$ cat src/rtl/apb_rev_b_master_arb_pkg.sv
// Shared types for the APB rev B master arbiter: FSM state encoding and
// default bus widths.
package apb_pkg;

    typedef enum logic [1:0] {
        APB_IDLE   = 2'd0,
        APB_SETUP  = 2'd1,
        APB_ACCESS = 2'd2
    } apb_state_e;

    localparam int APB_AW = 32;
    localparam int APB_DW = 32;

endpackage

$ cat src/rtl/apb_rev_b_master_arb_if.sv
// APB rev B bus bundle (no pprot/pstrb). The master drives address/control,
// and the slave returns ready, read data and error.
interface apb_rev_b_if #(
    parameter int AW = apb_pkg::APB_AW,
    parameter int DW = apb_pkg::APB_DW
) ();

    logic [AW-1:0] paddr;
    logic          pselx;
    logic          penable;
    logic          pwrite;
    logic [DW-1:0] pwdata;
    logic          pready;
    logic [DW-1:0] prdata;
    logic          pslverr;

    modport master (
        output paddr, pselx, penable, pwrite, pwdata,
        input  pready, prdata, pslverr
    );

    modport slave (
        input  paddr, pselx, penable, pwrite, pwdata,
        output pready, prdata, pslverr
    );

endinterface

$ cat src/rtl/apb_rev_b_master_arb_rr_arbiter.sv
// Round-robin arbiter. Priority starts one past the last winner and wraps.
// The pointer moves only when the caller accepts the grant.
module apb_rr_arbiter #(
    parameter int NREQ = 4
) (
    input  logic                    pclk,
    input  logic                    preset,
    input  logic [NREQ-1:0]         req,
    input  logic                    advance,
    output logic [NREQ-1:0]         grant,
    output logic [$clog2(NREQ)-1:0] grant_idx,
    output logic                    any_req
);
    localparam int PW = $clog2(NREQ);

    logic [PW-1:0] ptr_q;
    logic [PW-1:0] ptr_d;
    logic [PW-1:0] cand;

    always_comb begin
        grant_idx = '0;
        cand      = '0;
        // Scan from the lowest-priority slot back toward ptr+1 so the nearest request is kept
        for (int i = NREQ; i >= 1; i--) begin
            cand = PW'((int'(ptr_q) + i) % NREQ);
            if (req[cand]) begin
                grant_idx = cand;
            end
        end
        any_req = |req;
        grant   = any_req ? (NREQ'(1) << grant_idx) : '0;
        ptr_d   = advance ? grant_idx : ptr_q;
    end

    always_ff @(posedge pclk or posedge preset) begin
        if (preset) begin
            ptr_q <= PW'(NREQ - 1);
        end else begin
            ptr_q <= ptr_d;
        end
    end

endmodule

$ cat src/rtl/apb_rev_b_master_arb.sv
// Shares one APB rev B master port among NREQ requesters. It has a round-robin
// grant, an IDLE/SETUP/ACCESS sequencer, and an optional hung-slave timeout.
module apb_rev_b_master_arb
    import apb_pkg::*;
#(
    parameter int NREQ    = 4,
    parameter int AW      = APB_AW,
    parameter int DW      = APB_DW,
    parameter int TIMEOUT = 256
) (
    input  logic               pclk,
    input  logic               preset,
    input  logic [NREQ-1:0]    req_valid,
    output logic [NREQ-1:0]    req_ready,
    input  logic [NREQ*AW-1:0] req_addr,
    input  logic [NREQ-1:0]    req_write,
    input  logic [NREQ*DW-1:0] req_wdata,
    output logic [NREQ-1:0]    rsp_valid,
    output logic [DW-1:0]      rsp_rdata,
    output logic               rsp_err,
    apb_rev_b_if.master        apb
);
    localparam int PW = $clog2(NREQ);
    localparam int CW = (TIMEOUT > 0) ? $clog2(TIMEOUT + 1) : 1;
    localparam logic [CW-1:0] CNT_LAST = (TIMEOUT > 0) ? CW'(TIMEOUT - 1) : '0;

    logic [AW-1:0] addr_arr  [NREQ];
    logic [DW-1:0] wdata_arr [NREQ];

    for (genvar gi = 0; gi < NREQ; gi++) begin : g_unpack
        assign addr_arr[gi]  = req_addr[gi*AW +: AW];
        assign wdata_arr[gi] = req_wdata[gi*DW +: DW];
    end

    logic [NREQ-1:0] grant;
    logic [PW-1:0]   grant_idx;
    logic            any_req;
    logic            handshake;

    apb_state_e      state_q,     state_d;
    logic [AW-1:0]   paddr_q,     paddr_d;
    logic [DW-1:0]   pwdata_q,    pwdata_d;
    logic            pwrite_q,    pwrite_d;
    logic            psel_q,      psel_d;
    logic            penable_q,   penable_d;
    logic [PW-1:0]   owner_q,     owner_d;
    logic [CW-1:0]   cnt_q,       cnt_d;
    logic [NREQ-1:0] rsp_valid_q, rsp_valid_d;
    logic [DW-1:0]   rsp_rdata_q, rsp_rdata_d;
    logic            rsp_err_q,   rsp_err_d;

    apb_rr_arbiter #(.NREQ(NREQ)) u_arb (
        .pclk      (pclk),
        .preset    (preset),
        .req       (req_valid),
        .advance   (handshake),
        .grant     (grant),
        .grant_idx (grant_idx),
        .any_req   (any_req)
    );

    assign handshake = (state_q == APB_IDLE) && any_req;
    assign req_ready = (state_q == APB_IDLE) ? grant : '0;

    always_comb begin
        state_d     = state_q;
        paddr_d     = paddr_q;
        pwdata_d    = pwdata_q;
        pwrite_d    = pwrite_q;
        psel_d      = psel_q;
        penable_d   = penable_q;
        owner_d     = owner_q;
        cnt_d       = cnt_q;
        rsp_valid_d = '0;
        rsp_rdata_d = rsp_rdata_q;
        rsp_err_d   = rsp_err_q;
        case (state_q)
            APB_IDLE: begin
                if (handshake) begin
                    paddr_d   = addr_arr[grant_idx];
                    pwdata_d  = wdata_arr[grant_idx];
                    pwrite_d  = req_write[grant_idx];
                    owner_d   = grant_idx;
                    cnt_d     = '0;
                    psel_d    = 1'b1;
                    penable_d = 1'b0;
                    state_d   = APB_SETUP;
                end
            end
            APB_SETUP: begin
                penable_d = 1'b1;
                state_d   = APB_ACCESS;
            end
            APB_ACCESS: begin
                // pready is tested first so a reply on the limit cycle still counts as real
                if (apb.pready || ((TIMEOUT > 0) && (cnt_q == CNT_LAST))) begin
                    rsp_valid_d          = '0;
                    rsp_valid_d[owner_q] = 1'b1;
                    rsp_rdata_d          = (apb.pready && !pwrite_q) ? apb.prdata : '0;
                    rsp_err_d            = apb.pready ? apb.pslverr : 1'b1;
                    psel_d               = 1'b0;
                    penable_d            = 1'b0;
                    state_d              = APB_IDLE;
                end else if (TIMEOUT > 0) begin
                    cnt_d = cnt_q + 1'b1;
                end
            end
            default: begin
                psel_d    = 1'b0;
                penable_d = 1'b0;
                state_d   = APB_IDLE;
            end
        endcase
    end

    always_ff @(posedge pclk or posedge preset) begin
        if (preset) begin
            state_q     <= APB_IDLE;
            paddr_q     <= '0;
            pwdata_q    <= '0;
            pwrite_q    <= 1'b0;
            psel_q      <= 1'b0;
            penable_q   <= 1'b0;
            owner_q     <= '0;
            cnt_q       <= '0;
            rsp_valid_q <= '0;
            rsp_rdata_q <= '0;
            rsp_err_q   <= 1'b0;
        end else begin
            state_q     <= state_d;
            paddr_q     <= paddr_d;
            pwdata_q    <= pwdata_d;
            pwrite_q    <= pwrite_d;
            psel_q      <= psel_d;
            penable_q   <= penable_d;
            owner_q     <= owner_d;
            cnt_q       <= cnt_d;
            rsp_valid_q <= rsp_valid_d;
            rsp_rdata_q <= rsp_rdata_d;
            rsp_err_q   <= rsp_err_d;
        end
    end

    assign apb.paddr   = paddr_q;
    assign apb.pwdata  = pwdata_q;
    assign apb.pwrite  = pwrite_q;
    assign apb.pselx   = psel_q;
    assign apb.penable = penable_q;
    assign rsp_valid   = rsp_valid_q;
    assign rsp_rdata   = rsp_rdata_q;
    assign rsp_err     = rsp_err_q;

endmodule

$ cat src/flat_wrapper.sv
// flat-port wrapper written by rule: the top's interface ports become plain ports
module apb_rev_b_master_arb_flat import apb_pkg::*;
#(
    parameter int NREQ    = 4,
    parameter int AW      = APB_AW,
    parameter int DW      = APB_DW,
    parameter int TIMEOUT = 256
)
  (pclk, preset, req_valid, req_ready, req_addr, req_write, req_wdata, rsp_valid, rsp_rdata, rsp_err, apb_paddr, apb_pselx, apb_penable, apb_pwrite, apb_pwdata, apb_pready, apb_prdata, apb_pslverr);
  apb_rev_b_if #(.AW(AW), .DW(DW)) apb_i ();
  input  logic pclk;
  input  logic preset;
  input  logic [NREQ-1:0] req_valid;
  output logic [NREQ-1:0] req_ready;
  input  logic [NREQ*AW-1:0] req_addr;
  input  logic [NREQ-1:0] req_write;
  input  logic [NREQ*DW-1:0] req_wdata;
  output logic [NREQ-1:0] rsp_valid;
  output logic [DW-1:0] rsp_rdata;
  output logic rsp_err;
  output wire logic [$bits(apb_i.paddr)-1:0] apb_paddr;
  output wire logic [$bits(apb_i.pselx)-1:0] apb_pselx;
  output wire logic [$bits(apb_i.penable)-1:0] apb_penable;
  output wire logic [$bits(apb_i.pwrite)-1:0] apb_pwrite;
  output wire logic [$bits(apb_i.pwdata)-1:0] apb_pwdata;
  input wire logic [$bits(apb_i.pready)-1:0] apb_pready;
  input wire logic [$bits(apb_i.prdata)-1:0] apb_prdata;
  input wire logic [$bits(apb_i.pslverr)-1:0] apb_pslverr;
  assign apb_paddr = apb_i.paddr;
  assign apb_pselx = apb_i.pselx;
  assign apb_penable = apb_i.penable;
  assign apb_pwrite = apb_i.pwrite;
  assign apb_pwdata = apb_i.pwdata;
  assign apb_i.pready = apb_pready;
  assign apb_i.prdata = apb_prdata;
  assign apb_i.pslverr = apb_pslverr;
  apb_rev_b_master_arb #(.NREQ(NREQ), .AW(AW), .DW(DW), .TIMEOUT(TIMEOUT)) u_core (.pclk(pclk), .preset(preset), .req_valid(req_valid), .req_ready(req_ready), .req_addr(req_addr), .req_write(req_write), .req_wdata(req_wdata), .rsp_valid(rsp_valid), .rsp_rdata(rsp_rdata), .rsp_err(rsp_err), .apb(apb_i));
endmodule
$ cat config.mk
export PLATFORM = ihp-sg13g2
export DESIGN_NAME = apb_rev_b_master_arb_flat
export DESIGN_NICKNAME = d
export VERILOG_FILES = /design/src/rtl/apb_rev_b_master_arb_pkg.sv /design/src/rtl/apb_rev_b_master_arb_if.sv /design/src/rtl/apb_rev_b_master_arb_rr_arbiter.sv /design/src/rtl/apb_rev_b_master_arb.sv /design/src/flat_wrapper.sv
export SDC_FILE = /design/constraint.sdc
export NUM_CORES = 1
export LEC_CHECK = 0
export BUFFER_PORTS_ARGS = -buffer_cell sg13g2_buf_2
export CORE_UTILIZATION = 50
export CTS_CLUSTER_SIZE = 4
export DETAILED_ROUTE_END_ITERATION = 8
export PLACE_DENSITY = 0.95
export SLEW_MARGIN = 5
export SYNTH_ARGS = -nofsm -noshare
export SYNTH_HDL_FRONTEND = slang
export SYNTH_HIERARCHICAL = 1
export SYNTH_SLANG_ARGS = --single-unit
export TNS_END_PERCENT = 100
$ cat constraint.sdc
create_clock -name pclk -period 6.65 [get_ports pclk]
set_input_delay 1.33 -clock pclk [delete_from_list [all_inputs] [get_ports pclk]]
set_output_delay 1.33 -clock pclk [all_outputs]
set_load 0.02 [all_outputs]
==> flow_summary.toml, run 1 <==
[pwr]
powerDensity_mw_per_mm2 = 234
irDropWorstVdd_mv = 3.24
p_total_mw = 3.93
power_leakage_nw = 563

[logic_synthesis]
synth_nets = 776
syn_inst = 476
avgSynthCellArea_um2 = 24.6
synth_seq_area_share_pct = 49.5
synth-seq-cells = 118
synth_cell_types = 37
synth.yosys.warnings = 5
synth_area_mm2 = 0.0117

[clocking]
clk_latency_ns = 0.36
cts_root_buf = "buf_8"
cts.path.max_buffers = 3
clock-sinks = 118
cts_setup_buffers = 0
post_cts_resized = 0
clk_pin_slew_ns = 0.02
cts_buffers = 49
cts_tree = "done"
cts_max_level = 5
ctsHoldBuffers = 0

[critical_path]
cpPeakStageDelay_ns = 0.30
rrSetupSlack_ns = 4.13
critPathCaptureType = "output port"
rr_startpoint = "u_core/u_arb/ptr_q[0]$_DFFE_PP1P_"
criticalPathCategory = "input pin to output port"
required_ns = 5.32
critPathArrivalTime_ns = 2.41
start_kind = "input pin"
r2r-end = "u_core/apb.pwdata[28]$_DFFE_PP0P_"
critPathSlowestCell = "a221oi_1"
r2r_cells = 9
cp_cell_sequence = "buf_2 -> or2_2 -> a221oi_1 -> buf_1 -> nor2b_1 -> and2_1 -> and2_1 -> buf_2"
crit_fanout = 7

[sta]
slew_viol_final = 0
relSlewSlack_pct = 83.6
hold_viol_final = 0
hold_ws_ns = 0.270
rsz0062_at_grt = "false"
fin_worst_skew_ns = 0.00497
setup_viol = 0
fmax_mhz = 267
fin_crit_sh_pct = 56.2
drv_fanout = 1
period_needed_ns = 3.74
fin_tns_setup_ns = 0
worst_slew_pin_slew_ns = 0.411

[global_routing]
antenna_found_initial = 0
grt_pass1_wl_mm = 48.7
overflow = 0
grt_pass1_vias = 6175
gr-usage-all-layers_pct = 12.3
grt_max_degree = 17

[finish]
num_antenna_cells = 0
fin_util_pct = 72.9
mostFrequentLayoutCell = "buf_2"
most-common-layout-cells = "407 x buf_2, 118 x dfrbpq_1, 67 x mux2_1, 65 x mux4_1, 59 x buf_1"
fin_cells = 969
synthToLayoutAreaGrowth_pct = 43.4
drive_gt1_share_pct = 48.2
num-nets-final = 1261

[routing]
drtPass1Iterations = 4
vias = 5774
wirelength_mm = 33.5
initialDrtViolationCount = 366
detail_route.vias_per_cell = 5.96
wire_per_inst_um = 34.5
drtAntennaViolNets = 0
drc_errors = 0

[die]
core-area_mm2 = 0.0230
die_y_um = 188
tapCellCount = 0
std_cell_rows = 40
start_util_pct = 50.8
pin_count = 408
die_w_um = 188
dieArea_mm2 = 0.0353

[placed_design]
hpwl_mm = 28.2
placed_cells = 910
port_buffers = 407
gp_congestion = 0.655

[min_path]
hold_depth = 1
hold_class = "register to register"
whs_endpoint = "u_core/rsp_valid[0]$_DFF_PP0_"
min_from = "u_core/owner_q[0]$_DFFE_PP0P_"

[status]
violations = "max-fanout violations"
status = "finished with violations"

[run]
cap_violations = 0
## power by group
group	internal (mW)	switching [mW]
combinational	0.793	0.639
sequential	1.39	0.113
clock	0.716	0.277
total	2.90	1.03
## through the flow
step           area [um^2]  setup WS, ns
2_1_floorplan        11700          3.12
3_3_place_gp         15200          2.96
3_5_place_dp         15200          2.91
4_1_cts              16800          2.90
5_1_grt              16800          2.81
6_report             16800          2.91
## metal layers
metal	track usage, %	routed length (um)
Metal2	30.4	17400
Metal3	19.6	15100
Metal4	0.390	985
Metal5	0	0
## Yosys cell counts, drive strengths merged
cell	n	area, um^2
nand3	4	36.3
nor2b	3	30.8
a22oi	4	43.4
a21o	1	12.7
mux4	65	2480
dfrbpq	118	5780
or2	2	21.8
mux2	67	1220
and4	1	14.5
inv	47	261
nand3b	1	12.7
and3	5	63.5
buf	32	604
a221oi	2	29.0
nor2	12	90.7
nand2b	4	41.7
or3	2	27.2
nor3	8	79.8
nand2	38	279
a21oi	8	78.0
and2	9	81.6
o21ai	40	363
nor4	2	32.7
nand4	1	10.9
## critical path: cells and delay by family
kind            cells  cell delay [ns]
compound gates      1             0.30
buf+inv             3             0.42
simple gates        4             0.35
## flip-flops by register name, indices dropped and copies added (netlist names)
signal / count
u_core/state_q: 2
u_core/rsp_valid: 4
u_core/apb.pwdata: 32
u_core/rsp_rdata: 32
u_core/apb.pwrite: 1
u_core/apb.paddr: 32
u_core/apb.pselx: 1
u_core/owner_q: 2
u_core/cnt_q: 9
u_core/u_arb/ptr_q: 2
u_core/rsp_err: 1
## kinds of logic (layout without fill, tap and decap cells)
logic type / count (synthesis) / in the layout / synth area share [%]
AOI/OAI and AO/OA: 55 / 55 / 4.50
DFF: 118 / 118 / 49.5
and+or+nand+nor: 92 / 92 / 7.05
muxes: 132 / 132 / 31.6
buffers and inverters: 79 / 572 / 7.40
## worst max-delay path by stage
stage / cells after the start / end / slack (ns) / from
after floorplan: 1 / u_core/apb.paddr[0]$_DFFE_PP0P_ / 3.12 / preset
after global placement: 8 / req_ready[0] / 2.96 / req_valid[0]
after detailed placement: 8 / req_ready[0] / 2.91 / req_valid[1]
after CTS: 8 / req_ready[0] / 2.90 / req_valid[1]
after global routing: 8 / req_ready[0] / 2.81 / req_valid[1]
final: 8 / req_ready[0] / 2.91 / req_valid[1]
## final cells by class
class                           count  area, um^2
Inverter                           47         261
Timing Repair Buffer              466        4120
Clock buffer                       49        1500
Multi-Input combinational cell    279        5040
Clock inverter                     10        54.4
Fill cell                         887        6240
Sequential cell                   118        5780
(Power assumes the default switching activity.)
==> run 2, diff against run 1 <==
Settings changed: CORE_UTILIZATION 50 to 47, PLACE_DENSITY 0.95 to 0.94.
Clock period 6.65 ns to 3.7 ns, I/O delays scaled along.
==> run 2 against run 1 <==
  * The run still ends with max-fanout violations unresolved
  * Sequential share of layout area decreased by 0.13 points
  * Worst setup slack got worse by 1.8 ns
  * Clock skew increased by 0.0028 ns
  * Via count decreased by 0.16%
  * Sequential cell count unchanged
  * Sequential power increased by 80%
  * Cell count increased by 0.41%
  * Design area increased by 0.37%
  * Critical endpoint is now req_ready[3]
  * Largest power group unchanged
==> flow_summary.toml, run 2 (synthesized netlist as in run 1, its figures left out) <==
[pwr]
p_switching_mw = 1.90
switching_share_pct = 26.6
power_frac_seq_pct = 38.0
p_total_mw = 7.12
power_leakage_nw = 639
irDropWorstVdd_mv = 4.57
powerDensity_mw_per_mm2 = 423
power.internal_mw = 5.22
pwr-share-comb_pct = 36.9
p_clk_share_pct = 25.1

[finish]
drive_gt1_share_pct = 48.7
mostFrequentLayoutCell = "buf_2"
fill_cells = 1029
most-common-layout-cells = "412 x buf_2, 118 x dfrbpq_1, 67 x mux2_1, 65 x mux4_1"
fin_util_pct = 69.0
stdcell_area_mm2 = 0.0168
fin_cells = 973
synthToLayoutAreaGrowth_pct = 43.9
num_antenna_cells = 0
num-nets-final = 1265

[global_routing]
grtUsagemetal2_pct = 30.7
grt_pass1_wl_mm = 49.3
antenna_found_initial = 0
grtUsagemetal3_pct = 18.3
gr-usage-all-layers_pct = 12.1
grt_busiest_layer = "Metal2"
grt_max_degree = 17
overflow = 0
grt_pass1_vias = 6062
metal4_usage_pct = 0.887

[clocking]
ctsHoldBuffers = 0
post_cts_resized = 0
cts_setup_buffers = 0
clk_latency_ns = 0.36
clk_pin_slew_ns = 0.02
cts_root_buf = "buf_8"
cts_tree = "done"
clock-sinks = 118
cts_max_level = 5
cts_buffers = 49
cts.path.max_buffers = 3

[die]
die_y_um = 193
std_cell_rows = 41
die_w_um = 193
dieArea_mm2 = 0.0371
start_util_pct = 47.9
core-area_mm2 = 0.0244
tapCellCount = 0
pin_count = 408

[sta]
fin_worst_skew_ns = 0.00781
relSlewSlack_pct = 86.0
setup_viol = 0
hold_ws_ns = 0.269
drv_fanout = 1
rsz0062_at_grt = "false"
period_needed_ns = 2.57
worst_slew_pin_slew_ns = 0.352
slew_viol_final = 0
finalWorstSetupSlack_ns = 1.13
fmax_mhz = 389
hold_viol_final = 0
fin_crit_sh_pct = 69.4
fin_tns_setup_ns = 0

[routing]
drtAntennaViolNets = 0
detail_route.vias_per_cell = 5.92
wirelength_mm = 35.1
drtPass1Iterations = 4
vias = 5765
wire_per_inst_um = 36.1
drc_errors = 0
initialDrtViolationCount = 322

[status]
violations = "max-fanout violations"
status = "finished with violations"

[critical_path]
startpoint = "req_valid[1]"
crit_buf_inv = 3
critPathArrivalTime_ns = 1.83
criticalPathCategory = "input pin to output port"
rr_startpoint = "u_core/u_arb/ptr_q[0]$_DFFE_PP1P_"
start_kind = "input pin"
crit_fanout = 8
cp_top_family = "buffers and inverters"
cpPeakStageDelay_ns = 0.30
required_ns = 2.96
cp_cell_sequence = "buf_2 -> or2_2 -> a221oi_1 -> buf_1 -> nor2b_1 -> and2_1 -> buf_2"
critPathSlowestCell = "a221oi_1"
critPathCaptureType = "output port"
cp_common_cell = "buf_2"

[placed_design]
port_buffers = 407
gp_congestion = 0.648
placed_cells = 914
pre_cts_slack_ns = 1.12
hpwl_mm = 29.8
place_area_mm2 = 0.0153

[min_path]
hold_class = "register to register"
min_from = "u_core/owner_q[0]$_DFFE_PP0P_"

[run]
cap_violations = 0
-- run 2: cell types whose count changed in the layout (fill, tap and decap cells not counted), sizes merged --
cell  previous run  this run
buf            515       519
-- run 2: worst reg2reg max path: stages, from the launching register on --
cell and delay [ns]:
dfrbpq_1 0.22, and2_1 0.12, nand2b_1 0.07, a221oi_1 0.16
inv_1 0.32, buf_8 0.18, buf_1 0.30, mux4_1 0.34
mux2_1 0.14
-- run 2: power by group through the flow --
stage / clock network (mW) / logic, mW / registers (mW)
6_report: 1.79 / 2.63 / 2.70
5_1_grt: 1.87 / 2.77 / 2.75
4_1_cts: 1.80 / 2.63 / 2.71
3_5_place_dp: 0 / 2.64 / 2.71
3_3_place_gp: 0 / 2.55 / 2.69
2_1_floorplan: 0 / 1.66 / 2.95
-- run 2: area by class of cell --
class / count / area (um^2) / area share [%]
multi-input cells: 279 / 5040 / 30.0
clock buffers: 49 / 1500 / 8.94
inverters: 47 / 261 / 1.55
repair buffers: 470 / 4180 / 24.9
clock inverters: 10 / 54.4 / 0.324
flip-flops and latches: 118 / 5780 / 34.4
-- run 2: path summary, 6_finish.rpt --
check,slack (ns),endpoint,cells past startpoint
worst max-delay path,1.13,req_ready[3],7
worst min-delay path,0.27,u_core/rsp_valid[0]$_DFF_PP0_,1
worst max register to register,1.73,u_core/apb.pwrite$_DFFE_PP0P_,8
worst min register to register,0.27,u_core/rsp_valid[0]$_DFF_PP0_,1
max in group asynchronous,2.04,u_core/rsp_rdata[25]$_DFFE_PP0P_,6
min in group asynchronous,0.61,u_core/u_arb/ptr_q[1]$_DFFE_PP1P_,2
-- run 2: routing by layer --
| layer | vias to the layer above | routed length [um] | share of wire [%] |
|---|---|---|---|
| Metal5 | - | 0 | 0 |
| Metal4 | 0 | 1280 | 3.6 |
| Metal3 | 165 | 14800 | 42 |
| Metal2 | 2710 | 19000 | 54 |
| Metal1 | 2890 | - | - |
==> run 3, diff against run 2 <==
Clock period 3.7 ns to 2.47 ns, I/O delays scaled along.
==> run 3 against run 2 <==
  * The flow still finishes with violations (max-fanout violations)
  * Global-route usage is 0.077 points higher
  * Clock skew is 0.00074 ns lower
  * Register-to-register slack worse by 1.0 ns
  * Combinational power is 52% higher
  * Via count is 2.8% higher
  * Die area stayed put
  * Power is 51% higher
  * Count of clock-buffer cells in the layout stayed put
  * Worst setup slack worse by 0.60 ns
  * Worst hold slack worse by 0.0037 ns
  * First-iteration DRC count is 11% higher
  * Critical endpoint is now req_ready[2]
==> flow_summary.toml, run 3 (synthesized netlist as in run 1, its figures left out) <==
[finish]
most-common-layout-cells = "418 x buf_2, 118 x dfrbpq_1, 67 x mux2_1, 65 x mux4_1, 55 x inv_1"
drive_gt1_share_pct = 49.7
num-nets-final = 1271
mostFrequentLayoutCell = "buf_2"
fin_util_pct = 69.7
num_antenna_cells = 0
fin_cells = 979
synthToLayoutAreaGrowth_pct = 45.5

[placed_design]
port_buffers = 407
hpwl_mm = 29.3
pre_cts_slack_ns = 0.398
gp_congestion = 0.648
placed_cells = 920

[critical_path]
cp_top_family = "simple AND/OR/NAND/NOR gates"
crit_fanout = 7
start_kind = "input pin"
critPathSlowestCell = "a221oi_1"
critPathArrivalTime_ns = 1.45
critPathCaptureType = "output port"
required_ns = 1.98
cp_cell_sequence = "buf_2 -> or2_2 -> a221oi_1 -> and2_1 -> and2_1 -> buf_2"
criticalPathCategory = "input pin to output port"
cpPeakStageDelay_ns = 0.37
crit_buf_inv = 2

[clocking]
cts_setup_buffers = 0
clock-sinks = 118
cts.path.max_buffers = 3
post_cts_resized = 0
ctsHoldBuffers = 0
cts_max_level = 5
cts_tree = "done"
cts_buffers = 49
cts_root_buf = "buf_8"
clk_latency_ns = 0.36
clk_pin_slew_ns = 0.02

[status]
violations = "max-fanout violations"
status = "finished with violations"

[die]
pin_count = 408
start_util_pct = 47.9
dieArea_mm2 = 0.0371
std_cell_rows = 41
die_w_um = 193
die_y_um = 193
core-area_mm2 = 0.0244
tapCellCount = 0

[routing]
initialDrtViolationCount = 359
wirelength_mm = 35.3
drc_errors = 0
drtAntennaViolNets = 0
wire_per_inst_um = 36.1
detail_route.vias_per_cell = 6.05
vias = 5925
drtPass1Iterations = 5

[min_path]
hold_class = "register to register"

[sta]
setup_viol = 0
slew_viol_final = 0
relSlewSlack_pct = 82.7
drv_fanout = 1
rsz0062_at_grt = "false"
period_needed_ns = 1.94
fin_tns_setup_ns = 0
fmax_mhz = 515
hold_viol_final = 0
worst_slew_pin_slew_ns = 0.435
fin_crit_sh_pct = 78.6
finalWorstSetupSlack_ns = 0.529
fin_worst_skew_ns = 0.00707

[run]
cap_violations = 0

[global_routing]
grt_max_degree = 17
overflow = 0
antenna_found_initial = 0
grt_pass1_wl_mm = 49.7
grt_pass1_vias = 6185
gr-usage-all-layers_pct = 12.2

[pwr]
power_leakage_nw = 637
power_frac_seq_pct = 37.7
irDropWorstVdd_mv = 9.23
switching_share_pct = 26.5
p_total_mw = 10.8
p_switching_mw = 2.86
powerDensity_mw_per_mm2 = 633
power.internal_mw = 7.91
p_clk_share_pct = 25.0
pwr-share-comb_pct = 37.3
run 3: cell types whose count changed in the layout (fill, tap and decap cells not counted):
cell	delta
buf_8	+5
inv_2	+1
inv_1	-1
buf_16	+1
buf_2	+6
buf_1	-6
run 3: layout make-up:
type / count / area, um^2
Fill cell: 1001 / 7400
Sequential cell: 118 / 5780
Multi-Input combinational cell: 279 / 5040
Timing Repair Buffer: 476 / 4360
Clock buffer: 49 / 1500
Inverter: 47 / 263
Clock inverter: 10 / 54.4
run 3: power by group through the flow:
| stage | Clock (mW) | Combinational [mW] | Sequential (mW) |
|---|---|---|---|
| finish | 2.69 | 4.01 | 4.06 |
| global route | 2.82 | 4.21 | 4.12 |
| CTS | 2.71 | 4.01 | 4.06 |
| detailed placement | 0 | 3.99 | 4.07 |
| global placement | 0 | 3.88 | 4.04 |
| floorplan | 0 | 2.48 | 4.40 |
run 3: worst register-to-register path: cells and delay by family (launching register included):
kind	cells	stage delay, ns
compound gates	1	0.08
flops	1	0.21
buf+inv	4	0.74
mux	2	0.41
simple gates	2	0.18
run 3: path summary, 6_finish.rpt:
check	end	startpoint	slack (ns)	cells past startpoint
setup / recovery	req_ready[2]	req_valid[1]	0.53	6
hold / removal	u_core/rsp_valid[0]$_DFF_PP0_	u_core/owner_q[0]$_DFFE_PP0P_	0.27	1
setup reg to reg	u_core/apb.paddr[14]$_DFFE_PP0P_	u_core/u_arb/ptr_q[0]$_DFFE_PP1P_	0.73	9
hold reg to reg	u_core/rsp_valid[0]$_DFF_PP0_	u_core/owner_q[0]$_DFFE_PP0P_	0.27	1
max in group asynchronous	u_core/apb.pwdata[0]$_DFFE_PP0P_	preset	1.42	5
min in group asynchronous	u_core/u_arb/ptr_q[0]$_DFFE_PP1P_	preset	0.37	2
run 3: through the flow:
| step | instance area, um^2 | hold slack [ns] |
|---|---|---|
| detailed placement | 15400 | 0.260 |
| floorplan | 11700 | 0.248 |
| global placement | 15400 | 0.255 |
| global route | 17000 | 0.272 |
| finish | 17000 | 0.265 |
| CTS | 17000 | 0.266 |
run 3: per-layer routing:
layer   wire length, um  up-vias  GRT usage, %
Metal1                -     2911             -
Metal2            19000     2807          31.0
Metal3            15000      205          18.6
Metal4             1340        2         0.599
Metal5               11        -             0
